`config.mk`:
```
export PLATFORM = asap7
export DESIGN_NAME = mux2_rr_arbiter
export DESIGN_NICKNAME = d
export VERILOG_FILES = /design/src/rtl/mux2_rr_arbiter.sv
export SDC_FILE = /design/constraint.sdc
export NUM_CORES = 1
export LEC_CHECK = 0
export BUFFER_PORTS_ARGS = -buffer_cell BUFx2_ASAP7_75t_R
export CELL_PAD_IN_SITES_DETAIL_PLACEMENT = 1
export CELL_PAD_IN_SITES_GLOBAL_PLACEMENT = 1
export CORE_UTILIZATION = 32
export CORNER = TC
export CTS_CLUSTER_DIAMETER = 25
export CTS_CLUSTER_SIZE = 30
export DETAILED_ROUTE_END_ITERATION = 8
export PLACE_DENSITY_LB_ADDON = 0.1
export SYNTH_ARGS = -nofsm -noshare
export SYNTH_HDL_FRONTEND = slang
export SYNTH_SLANG_ARGS = --single-unit
```
`constraint.sdc`:
```
# times in ps, capacitances in fF
create_clock -name clk -period 310 [get_ports clk]
set_clock_uncertainty 5 [all_clocks]
set_input_delay 31 -clock clk [delete_from_list [all_inputs] [get_ports clk]]
set_output_delay 31 -clock clk [all_outputs]
set_load 3 [all_outputs]
```
`src/rtl/mux2_rr_arbiter.sv`:
```
// Two-channel round-robin arbiter driving the select of a 2-to-1 mux, with burst capping.
// Optional per-channel transfer statistics are built when MUX2_RR_ARBITER_STATS_EN is defined.
module mux2_rr_arbiter #(
    parameter int MAX_BURST = 4,
    parameter int CNT_W     = 4
) (
    input  logic        clk,
    input  logic        rst_n,
    input  logic        a_valid,
    output logic        a_ready,
    input  logic        b_valid,
    output logic        b_ready,
    output logic        sel,
    output logic        out_valid,
    input  logic        out_ready,
    output logic [1:0]  owner,
    output logic [15:0] xfer_cnt_a,
    output logic [15:0] xfer_cnt_b
);

    typedef enum logic [1:0] {
        IDLE  = 2'b00,
        OWN_A = 2'b01,
        OWN_B = 2'b10
    } state_t;

    localparam logic [CNT_W-1:0] BURST_MAX = CNT_W'(MAX_BURST);

    state_t           state, state_nxt;
    logic             sel_nxt;
    logic [CNT_W-1:0] burst_cnt, burst_nxt;
    logic             ptr, ptr_nxt;     // 0: A wins a tie in IDLE, 1: B wins
    logic             rel_a, rel_b;

    function automatic logic [CNT_W-1:0] burst_inc(input logic [CNT_W-1:0] c);
        return (c >= BURST_MAX) ? BURST_MAX : c + CNT_W'(1);
    endfunction

    always_ff @(posedge clk or negedge rst_n) begin
        if (!rst_n) begin
            state     <= IDLE;
            sel       <= 1'b0;
            burst_cnt <= '0;
            ptr       <= 1'b0;
        end else begin
            state     <= state_nxt;
            sel       <= sel_nxt;
            burst_cnt <= burst_nxt;
            ptr       <= ptr_nxt;
        end
    end

    always_comb begin
        state_nxt = state;
        sel_nxt   = sel;
        burst_nxt = burst_cnt;
        ptr_nxt   = ptr;
        rel_a     = 1'b0;
        rel_b     = 1'b0;
        case (state)
            IDLE: begin
                if (a_valid && (!b_valid || !ptr)) begin
                    state_nxt = OWN_A;
                    sel_nxt   = 1'b0;
                    burst_nxt = '0;
                end else if (b_valid) begin
                    state_nxt = OWN_B;
                    sel_nxt   = 1'b1;
                    burst_nxt = '0;
                end
            end
            OWN_A: begin
                // A stall (valid & !ready) falls through with everything held
                if (!a_valid) begin
                    rel_a = 1'b1;
                end else if (out_ready) begin
                    burst_nxt = burst_inc(burst_cnt);
                    rel_a     = b_valid && (burst_nxt == BURST_MAX);
                end
            end
            OWN_B: begin
                if (!b_valid) begin
                    rel_b = 1'b1;
                end else if (out_ready) begin
                    burst_nxt = burst_inc(burst_cnt);
                    rel_b     = a_valid && (burst_nxt == BURST_MAX);
                end
            end
            default: begin
                state_nxt = IDLE;
            end
        endcase

        if (rel_a) begin
            ptr_nxt   = 1'b1;
            burst_nxt = '0;
            if (b_valid) begin
                state_nxt = OWN_B;
                sel_nxt   = 1'b1;
            end else begin
                state_nxt = IDLE;
            end
        end else if (rel_b) begin
            ptr_nxt   = 1'b0;
            burst_nxt = '0;
            if (a_valid) begin
                state_nxt = OWN_A;
                sel_nxt   = 1'b0;
            end else begin
                state_nxt = IDLE;
            end
        end
    end

    always_comb begin
        out_valid = ((state == OWN_A) && a_valid) || ((state == OWN_B) && b_valid);
        a_ready   = (state == OWN_A) && out_ready;
        b_ready   = (state == OWN_B) && out_ready;
        owner     = state;
    end

`ifdef MUX2_RR_ARBITER_STATS_EN
    logic xfer_a, xfer_b;

    function automatic logic [15:0] stat_inc(input logic [15:0] c);
        return (c == 16'hFFFF) ? c : c + 16'd1;
    endfunction

    assign xfer_a = (state == OWN_A) && a_valid && out_ready;
    assign xfer_b = (state == OWN_B) && b_valid && out_ready;

    always_ff @(posedge clk or negedge rst_n) begin
        if (!rst_n) begin
            xfer_cnt_a <= 16'h0000;
            xfer_cnt_b <= 16'h0000;
        end else begin
            if (xfer_a) xfer_cnt_a <= stat_inc(xfer_cnt_a);
            if (xfer_b) xfer_cnt_b <= stat_inc(xfer_cnt_b);
        end
    end
`else
    assign xfer_cnt_a = 16'h0000;
    assign xfer_cnt_b = 16'h0000;
`endif

endmodule

```
[After elaboration in Yosys (flattened, before gate mapping)]
Cells that the tools add are included.
Operators by class
  add/subtract/negate cells: 1
  $lt $le $gt $ge: 1
  eq/ne operators: 7
  multiplexer cells: 31
  reduce and logical (&&, ||, !) cells: 17
Operators with widths (count)
  4-bit two-way mux: 8
  1-bit two-way mux: 16
  4-bit one-hot mux with 3 select lines: 1
  2-bit two-way mux: 5
  4-bit != test (second input constant): 2
  1-bit logical AND: 7
  5-bit != test (second input constant): 1
  5-bit nonzero test: 1
  4-bit by 1-bit adder with 4-bit output (second input constant): 1
  4-bit by 3-bit equality test with 1-bit output (second input constant): 1
  4-bit by 3-bit greater-or-equal comparator with 1-bit output (second input constant): 1
  2-bit one-hot mux with 2 select lines: 1
  4-bit AND reduction: 1
  3-bit by 1-bit != test with 1-bit output (second input constant): 1
  2-bit by 1-bit equality test with 1-bit output (second input constant): 1
  2-bit equality test (second input constant): 1
  1-bit zero test: 2
  2-bit zero test: 1
  1-bit logical OR: 2
  2-bit AND reduction: 1
  2-bit nonzero test: 1
  2-bit OR reduction: 1
Word-level totals
  register bits: 8
  logic and storage cells: 61

[Logic depth before layout (Yosys ltp)]
Gate-level depths: netlist of the first run.
  depth after elaboration: 9
  mapped depth: 7
  gate-level depth less buffers: 6

[Worst setup path before layout of the first run]
OpenSTA, ideal clock, no wires.
  path type: register to register
  start point: register state[0], in the netlist owner[0]
  end point: register burst_cnt[0]
  setup time: 18.8 ps
  data arrival time: 227.1 ps
  data required time: 286.2 ps
  path slack: 59.1 ps
  stages on the path, launching flop included: 8
  clock period less this slack: 250.9 ps
  cells stage by stage: DFFASRHQNx1 -> BUFx6f -> INVx2 -> AND2x2 -> AOI22x1 -> INVx2 -> AND5x1 -> AO21x2
On the way
  word-level cells in the longest chain between the ends: 4
Ends and longest elaborated chain
  from (decl): line 29  | state_t state, state_nxt;
  from (signal assigned): line 46  | state <= state_nxt;
  2-bit by 1-bit equality test with 1-bit output (tied with other cells): line 60  | case (state)
  1-bit two-way mux / 4-bit one-hot mux with 3 select lines (equally long branches): line 60
  5-bit != test (no source line) (tied with other cells)
  4-bit AND reduction (no source line) / 4-bit two-way mux (equally long branches)
  to (signal assigned): line 48  | burst_cnt <= burst_nxt;
  to (decl): line 31  | logic [CNT_W-1:0] burst_cnt, burst_nxt;
Several ways; a longest one is shown, not always the timed one.
A chain may end at the register's enable or synchronous reset.

[Final worst setup path of the first run]
  start point: register state[1], in the netlist owner[1]
  end point: output port out_valid
On the way
  word-level cells in the longest chain between the ends: 3
Ends and longest elaborated chain
  2-bit by 1-bit equality test with 1-bit output / 2-bit equality test (equally long branches): line 116  | out_valid = ((state == OWN_A) && a_valid) || ((state == OWN_B) && b_valid);
  1-bit logical AND: line 116
  1-bit logical OR *: line 116
  to (decl): line 14  | output logic out_valid,
Every way passes the cells marked *; elsewhere a longest branch is shown, timed or not.

==> results of run 1 <==
==> cell families (layout without fill, tap and decap cells) <==
logic type      count (synthesis)  in the layout  share of synthesized area
buf+inv                        45             25                      0.337
flops                           7              7                      0.267
compound gates                 18             18                      0.205
simple gates                   20             20                      0.182
other cells                     2             39                    0.00880
==> cell usage after synthesis <==
cell and number:
AND2x2 3, AND3x1 5, AND5x1 2, AO21x1 4, AO21x2 1, AO32x1 1
AOI21x1 1, AOI22x1 2, BUFx2 32, BUFx6f 4, DFFASRHQNx1 7, INVx1 6
INVx2 3, NAND2x1 5, NOR2x1 1, OA211x2 2, OA21x2 1, OA22x2 1
OAI21x1 5, OR2x2 2, OR3x1 2, TIEHIx1 1, TIELOx1 1
==> routing by layer <==
metal	global-route usage	vias up
M1	-	261
M2	0.0804	352
M3	0.0755	57
M4	0.0249	34
M5	0.0269	0
M6	0	0
M7	0	-
==> stage by stage <==
stage	power (W)	utilization	cells
finish	0.000132	0.369	149
global route	0.000137	0.369	149
CTS	0.000133	0.369	149
detailed placement	0.000109	0.354	143
global placement	0.000109	0.354	143
floorplan	0.000108	-	129
==> what timing repair did <==
action | in CTS | in global routing
endpoints found under the hold margin | 7 | 0
setup buffers | 0 | 0
gates resized for setup | 0 | 0
hold buffers | 2 | 0
==> flip-flops by register name (all words and copies together) (netlist names) <==
name / flops
burst_cnt: 3
owner: 2
ptr: 1
sel: 1
==> worst min path at each step <==
stage	cells after the start	slack, ps	startpoint	end
CTS	3	15	rst_n	owner[0]$_DFFE_PN0P_
floorplan	0	5	rst_n	burst_cnt[0]$_DFFE_PN0P_
global route	3	14	rst_n	burst_cnt[2]$_DFFE_PN0P_
finish	3	15	rst_n	sel$_DFF_PN0_
global placement	1	27	rst_n	burst_cnt[1]$_DFFE_PN0P_
detailed placement	1	26	rst_n	burst_cnt[1]$_DFFE_PN0P_
==> critical path, stage by stage (launching register included) <==
cell and delay (ps):
DFFASRHQNx1 89, INVx2 20, AND2x2 29, AOI22x1 27
INVx2 19, BUFx2 28
==> area by class of cell <==
| class | count | area, µm² |
|---|---|---|
| Fill cell | 225 | 18.8 |
| Timing Repair Buffer | 12 | 0.875 |
| Inverter | 9 | 0.437 |
| Multi-Input combinational cell | 38 | 3.85 |
| Tie cell | 39 | 1.71 |
| Clock buffer | 4 | 0.292 |
| Tap cell | 40 | 1.17 |
| Sequential cell | 7 | 2.65 |
==> power by group <==
| part | switching [W] | total [W] | internal, W |
|---|---|---|---|
| clock network | 0.0000107 | 0.0000237 | 0.0000130 |
| registers | 0.0000108 | 0.0000428 | 0.0000320 |
| logic | 0.0000391 | 0.0000655 | 0.0000264 |
==> results by group, run 1 <==
Status
  • Status: finished clean

Drt
  • WL final: 196 µm
  • DR iter-0 viols: 18
  • M4 wire len: between 15 and 20 µm
  • M2 WL: 67 µm
  • M3 WL post-DR: 92 µm
  • DRT Pass-1 Iters: 2
  • Post-DRT Antenna Nets: 0
  • Via count: 704
  • Highest routed layer: M5
  • Via density per instance: 4.72
  • WL/cell: approximately 1.3 µm
  • Remaining DRCs: 0

Cells and area
  • Share of layout cells above drive strength 1: 0.266
  • Area Overhead vs Synth: 10.4%
  • Diodes inserted: 0
  • Final Cell Area: 11.0 µm²
  • Most frequent cells in the layout: TIELOx1, BUFx2, DFFASRHQNx1, TIEHIx1, INVx1
  • Commonest non-fill, non-tap cell in the layout: TIELOx1
  • NumNets Final: approximately 120

Floorplan
  • Core area: 29.7 µm²
  • Die Ht: 7.57 µm
  • Die ar.: 57.4 µm²
  • Starting Density: 0.334
  • Die width: about 7.6 µm
  • Cell row count: 20
  • IO Pins: 43

Clocking
  • CTS tree: built
  • Clock Latency Late Sink: 38 ps
  • Worst-path clk slew: 17 ps
  • H-tree Lvls: 1
  • Num CTS Buffers: 3
  • Max clock buf depth: 2
  • Clock sinks: 7
  • Root buffer cell: BUFx2

Setup path
  • WP data arrival: 250 ps
  • Kind of critical path: reg2out
  • Reg2Reg Setup Slack: 44 ps
  • R2R depth: 6
  • CP Launch Point: owner[1]$_DFFE_PN0P_
  • Critical Path Source Type: flip-flop
  • R2R Path Start: owner[0]$_DFFE_PN0P_
  • Worst EP required: 274 ps
  • RR Endpoint: burst_cnt[0]$_DFFE_PN0P_
  • Critical Path End Type: output port
  • Crit-path max FO: 9
  • Capture point of the worst path: out_valid

Timing
  • Smallest hold slack: roughly 15 ps
  • Clock period minus worst slack: about 290 ps
  • Setup violations, final: 0
  • Relative slew slack: 0.758
  • RSZ-0062 raised after global routing: no
  • Worst-margin pin slew: 77.3 ps
  • Crit share post-route: 0.924
  • Final worst setup slack: 23.7 ps
  • FMAX: 3490 MHz
  • Final hold viol count: 0
  • Final TNS setup: 0 ps
  • Fin. max-slew vios: 0

Run
  • Max_cap viols: 0

Power and ir drop
  • PwrDens: about 12000 mW/mm²
  • Leakage power: 6.16 nW
  • Worst VDD drop: 3.78 mV

Placed design
  • Placed Area: 10.5 µm²
  • Port bufs: 10
  • Placer Congestion: 0.478
  • Pre-CTS setup slack: 49.0 ps
  • Post-DP HPWL: 159 µm

Logic synthesis
  • Top cells by area, synth: DFFASRHQNx1, BUFx2, BUFx6f
  • Synth cell types: 23
  • Synth Area per Inst: 0.108 µm²
  • Sequential share of the synthesized area: 0.267
  • Area leader, netlist: DFFASRHQNx1
  • Seq cells post-synth: 7
  • Ys Warns: 1
  • Cells after synthesis: 92
  • Synth top area share: 0.267
  • Cell area after synthesis: between 9 and 10 µm²

GRT
  • Vias in the first global route: just over 700
  • Largest net degree at the start of global routing: 10
  • GR Overflow Total: 0
  • First-pass GRT wire length: 311 µm
  • Total track usage: 0.0418

Min path
  • Worst hold path type: in2async
Note: power is estimated with default switching activity, not from simulation.
==> run 2, diff against run 1 <==
--- a/config.mk
+++ b/config.mk
@@ -15,2 +15,3 @@
 export DETAILED_ROUTE_END_ITERATION = 8
+export MAX_ROUTING_LAYER = M5
 export PLACE_DENSITY_LB_ADDON = 0.1
--- a/constraint.sdc
+++ b/constraint.sdc
@@ -5,2 +5,2 @@
 set_output_delay 31 -clock clk [all_outputs]
-set_load 3 [all_outputs]
+set_load 0.5 [all_outputs]
==> run 2 against run 1 <==
Count of clock-buffer cells in the layout unchanged. Register-to-register slack about the same. Non-clock buffer count unchanged. First-iteration DRC count down 78%. Final cell count unchanged. Routed wire length unchanged. Critical path type unchanged. Critical endpoint unchanged.
==> results by group, run 2 (same netlist as run 1, synthesis figures left out) <==
Status
  • Status: finished clean

Setup path
  • Crit-path max FO: 9
  • RR Endpoint: burst_cnt[0]$_DFFE_PN0P_
  • Kind of critical path: reg2out
  • R2R Path Start: owner[0]$_DFFE_PN0P_
  • Critical Path Source Type: flip-flop
  • Cell mode on critical path: INVx2
  • Slowest-stage cell, CP: DFFASRHQNx1
  • Reg2Reg Setup Slack: 43 ps
  • Critical Path End Type: output port
  • WP data arrival: 247 ps
  • Crit-path cells: INVx2, AND2x2, AOI22x1, INVx2, BUFx2
  • Worst EP required: 274 ps
  • Worst path max stage delay: 89 ps
  • R2R depth: 6

Drt
  • Remaining DRCs: 0
  • M4 wire len: 9 µm
  • Post-DRT Antenna Nets: 0
  • M3 WL post-DR: 88 µm
  • WL final: 196 µm
  • Via density per instance: about 4.8
  • DR iter-0 viols: 4
  • WL/cell: 1.32 µm
  • M2 WL: slightly below 80 µm
  • Via count: ~700
  • DRT Pass-1 Iters: 2

Cells and area
  • NumNets Final: 115
  • Diodes inserted: 0
  • Share of layout cells above drive strength 1: 0.266
  • Final Cell Area: about 11 µm²
  • Most frequent cells in the layout: TIELOx1, BUFx2, DFFASRHQNx1, TIEHIx1, INVx1
  • Area Overhead vs Synth: 10.4%
  • Biggest register: burst_cnt
  • Commonest non-fill, non-tap cell in the layout: TIELOx1
  • Max reg flops: 3
  • Filler cells: 235

Timing
  • Clock period minus worst slack: roughly 280 ps
  • Setup violations, final: 0
  • Fin. max-slew vios: 0
  • Relative slew slack: 0.750
  • Final hold viol count: 0
  • Worst-margin pin slew: 79.8 ps
  • RSZ-0062 raised after global routing: no
  • FMAX: 3530 MHz
  • Final TNS setup: 0 ps
  • Crit share post-route: 0.913

Clocking
  • CTS tree: built
  • Setup bufs post-CTS: 0
  • Max clock buf depth: 2
  • H-tree Lvls: 1
  • Num CTS Buffers: 3
  • Root buffer cell: BUFx2
  • Clock sinks: 7
  • Post-CTS sizing: 0
  • Hold buffer count at CTS: 2
  • Worst-path clk slew: 16 ps
  • Clock Latency Late Sink: about 38 ps

GRT
  • GR Overflow Total: 0
  • M3 Use GR: 0.0760
  • Vias in the first global route: 764
  • Layer with the highest usage: M2
  • First-pass GRT wire length: slightly above 300 µm
  • Total track usage: 0.0554
  • M4 usage: 0.0157
  • GR Layer Usage M2: 0.0883
  • Largest net degree at the start of global routing: 10

Placed design
  • Placed Area: around 11 µm²
  • Port bufs: 10
  • Placer Congestion: 0.510
  • Post-DP HPWL: around 160 µm

Floorplan
  • Die ar.: about 57 µm²
  • Starting Density: 0.334
  • IO Pins: 43
  • Core area: ~30 µm²
  • Cell row count: 20
  • Die width: 7.57 µm
  • Die Ht: about 7.6 µm

Power and ir drop
  • Leakage power: a little over 6 nW
  • Worst VDD drop: 3.08 mV
  • Pwr Total: 0.000119 W
  • PwrDens: about 11000 mW/mm²

Min path
  • Worst hold path type: in2async

Run
  • Max_cap viols: 0
## run 2: how the worst max path moves through the flow
| stage | from | slack (ps) | cells after the start | to |
|---|---|---|---|---|
| after floorplan | owner[0]$_DFFE_PN0P_ | 74 | 7 | burst_cnt[0]$_DFFE_PN0P_ |
| after global placement | owner[1]$_DFFE_PN0P_ | 48 | 6 | burst_cnt[0]$_DFFE_PN0P_ |
| after detailed placement | owner[1]$_DFFE_PN0P_ | 48 | 6 | burst_cnt[0]$_DFFE_PN0P_ |
| after CTS | owner[1]$_DFFE_PN0P_ | 26 | 5 | out_valid |
| after global routing | owner[1]$_DFFE_PN0P_ | 16 | 5 | out_valid |
| final | owner[1]$_DFFE_PN0P_ | 27 | 5 | out_valid |
## run 2: worst max-delay path, delay by kind of cell, from the launching register on
kind                   cells  cell delay (ps)
buffers and inverters      3               62
AOI/OAI and AO/OA          1               26
and+or+nand+nor            1               29
DFF                        1               89
## run 2: report_power, final
part | total, W | internal [W] | switching (W)
clock | 0.0000235 | 0.0000130 | 0.0000105
combinational | 0.0000527 | 0.0000262 | 0.0000265
sequential | 0.0000429 | 0.0000320 | 0.0000109
## run 2: routing by layer
layer | share of wire | vias to the layer above
M1 | - | 261
M2 | 0.39 | 368
M3 | 0.45 | 50
M4 | 0.046 | 37
M5 | 0.11 | 0
M6 | 0 | 0
M7 | 0 | -
## run 2: metrics by stage
step / std cells / hold WS [ps] / utilization / setup slack (ps)
6_report: 149 / 14.0 / 0.369 / 27.0
3_3_place_gp: 143 / 26.5 / 0.354 / 47.6
4_1_cts: 149 / 15.2 / 0.369 / 25.8
3_5_place_dp: 143 / 26.7 / 0.354 / 48.3
5_1_grt: 149 / 13.8 / 0.369 / 16.2
2_1_floorplan: 129 / 4.84 / - / 74.4
## run 2: area by class of cell
cell class | instances | area, µm² | area share
Multi-Input combinational cell | 38 | 3.85 | 0.351
Sequential cell | 7 | 2.65 | 0.242
Tie cell | 39 | 1.71 | 0.155
Tap cell | 40 | 1.17 | 0.106
Timing Repair Buffer | 12 | 0.875 | 0.0797
Inverter | 9 | 0.437 | 0.0398
Clock buffer | 4 | 0.292 | 0.0266
==> run 3, diff against run 2 <==
- CORE_UTILIZATION: 32 -> 33
- CTS_BUF_LIST: default -> BUFx8_ASAP7_75t_R
==> run 3 against run 2 <==
Clock power rose by 87%. Worst hold slack got worse by 1.5 ps. Via count is 5.3% lower. Core utilization up 1.3 points. Total power grew 17%. Register-to-register slack improved by 3 ps. Die area is 2.2% lower. Highest routed layer unchanged.
==> results by group, run 3 (same netlist as run 1, synthesis figures left out) <==
Status
  • Status: finished clean

Setup path
  • CP Launch Point: owner[1]$_DFFE_PN0P_
  • R2R Path Start: owner[1]$_DFFE_PN0P_
  • Kind of critical path: reg2out
  • Critical Path End Type: output port
  • Worst EP required: 274 ps
  • Crit-path max FO: 9
  • WP data arrival: ~250 ps
  • Cell mode on critical path: INVx2
  • Critical Path Source Type: flip-flop
  • Slowest-stage cell, CP: DFFASRHQNx1
  • Worst path max stage delay: 87 ps
  • Crit-path cells: INVx2, AND2x2, AOI22x1, INVx2, BUFx2

Floorplan
  • Die ar.: 56.1 µm²
  • IO Pins: 43
  • Starting Density: 0.338
  • Die Ht: 7.49 µm
  • Cell row count: 20
  • Core area: 29.5 µm²
  • Die width: 7.49 µm

Cells and area
  • Commonest non-fill, non-tap cell in the layout: TIELOx1
  • Filler cells: 216
  • Biggest register: burst_cnt
  • Diodes inserted: 0
  • Most frequent cells in the layout: TIELOx1, BUFx2, INVx1, DFFASRHQNx1, TIEHIx1
  • Share of layout cells above drive strength 1: 0.257
  • NumNets Final: 115
  • Non-filler cells, final: 149
  • Max reg flops: 3
  • Area Overhead vs Synth: 13.2%

Timing
  • Crit share post-route: 0.915
  • Clock period minus worst slack: 284 ps
  • Fin. max-slew vios: 0
  • Final TNS setup: 0 ps
  • FMAX: between 3000 and 4000 MHz
  • Setup violations, final: 0
  • RSZ-0062 raised after global routing: no
  • Relative slew slack: 0.753
  • Final hold viol count: 0
  • Worst-margin pin slew: 79.1 ps

GRT
  • Vias in the first global route: slightly below 700
  • GR Overflow Total: 0
  • Total track usage: 0.0539
  • Largest net degree at the start of global routing: 10
  • First-pass GRT wire length: 294 µm

Power and ir drop
  • Switching share of power: 0.345
  • Leakage power: between 6 and 7 nW
  • Sequential share of power: 0.309
  • Net switching power: 0.0000482 W
  • Comb power frac: 0.376
  • PwrDens: 12400 mW/mm²
  • Internal power: ~0.00009 W
  • Clk pwr share: 0.315
  • Worst VDD drop: 6.75 mV

Clocking
  • CTS tree: built
  • Clock Latency Late Sink: about 41 ps
  • H-tree Lvls: 1
  • Root buffer cell: BUFx8
  • Clock sinks: 7
  • Worst-path clk slew: 10 ps
  • Setup bufs post-CTS: 0
  • Post-CTS sizing: 0
  • Max clock buf depth: 2
  • Num CTS Buffers: 3

Drt
  • Via density per instance: around 4.6
  • Remaining DRCs: 0
  • Post-DRT Antenna Nets: 0
  • Via count: 678
  • WL/cell: 1.26 µm
  • WL final: between 150 and 200 µm
  • DR iter-0 viols: 10
  • DRT Pass-1 Iters: 2

Placed design
  • Placer Congestion: 0.541
  • Post-DP HPWL: approximately 160 µm
  • Port bufs: 10
  • Placed cells: 143

Run
  • Max_cap viols: 0

Min path
  • Worst hold path type: in2async
==> run 3: power groups by stage <==
| stage | registers (W) | logic [W] | clock network (W) |
|---|---|---|---|
| after floorplan | 0.0000381 | 0.0000573 | 0 |
| after global placement | 0.0000439 | 0.0000523 | 0 |
| after detailed placement | 0.0000437 | 0.0000524 | 0 |
| after CTS | 0.0000435 | 0.0000531 | 0.0000445 |
| after global routing | 0.0000441 | 0.0000561 | 0.0000458 |
| final | 0.0000431 | 0.0000526 | 0.0000440 |
==> run 3: critical path, delay by kind of cell, from the launching register on <==
kind	cells	cell delay [ps]
buffers and inverters	3	61
flip-flops	1	87
AND/OR/NAND/NOR	1	29
AO/OA/AOI/OAI	1	26
==> run 3: final timing paths <==
path	endpoint	slack, ps	depth (start not counted)
worst max-delay path	out_valid	26	5
worst min-delay path	burst_cnt[0]$_DFFE_PN0P_	12	3
worst max register to register	burst_cnt[0]$_DFFE_PN0P_	46	6
worst min register to register	burst_cnt[1]$_DFFE_PN0P_	62	1
max in group asynchronous	owner[0]$_DFFE_PN0P_	275	3
min in group clk	owner[1]$_DFFE_PN0P_	21	2
==> run 3: routing by layer <==
metal,routed length (µm),share of wire,global-route usage
M4,13,0.070,0.0232
M5,22,0.12,0.0311
M7,0,0,-
M2,70,0.37,0.0822
M6,0,0,-
M3,81,0.43,0.0704
==> run 3: per-stage QoR <==
stage / utilization / setup WS, ps / power, W / hold slack, ps / cell area [µm²]
floorplan: - / 74.4 / 0.0000954 / 4.84 / 11.6
global placement: 0.358 / 48.0 / 0.0000963 / 25.0 / 10.5
detailed placement: 0.358 / 47.4 / 0.0000962 / 24.8 / 10.5
CTS: 0.382 / 24.3 / 0.000141 / 12.4 / 11.3
finish: 0.382 / 26.2 / 0.000140 / 12.5 / 11.3
global route: 0.382 / 16.5 / 0.000146 / 13.8 / 11.3
==> run 3: repair_timing <==
| action | 4_1_cts | 5_1_grt |
|---|---|---|
| setup endpoints to repair | 0 | 0 |
| endpoints found under the hold margin | 7 | 0 |
| hold buffers | 2 | 0 |
==> run 3: final cells by class <==
cell class              instances  area (µm²)  area share
inverters                       9       0.437      0.0389
clock inverters                 1      0.0437     0.00389
clock buffers                   3       0.525      0.0466
multi-input cells              38        3.85       0.342
tie cells                      39        1.71       0.152
flip-flops and latches          7        2.65       0.236
repair buffers                 12       0.875      0.0777
well taps                      40        1.17       0.104
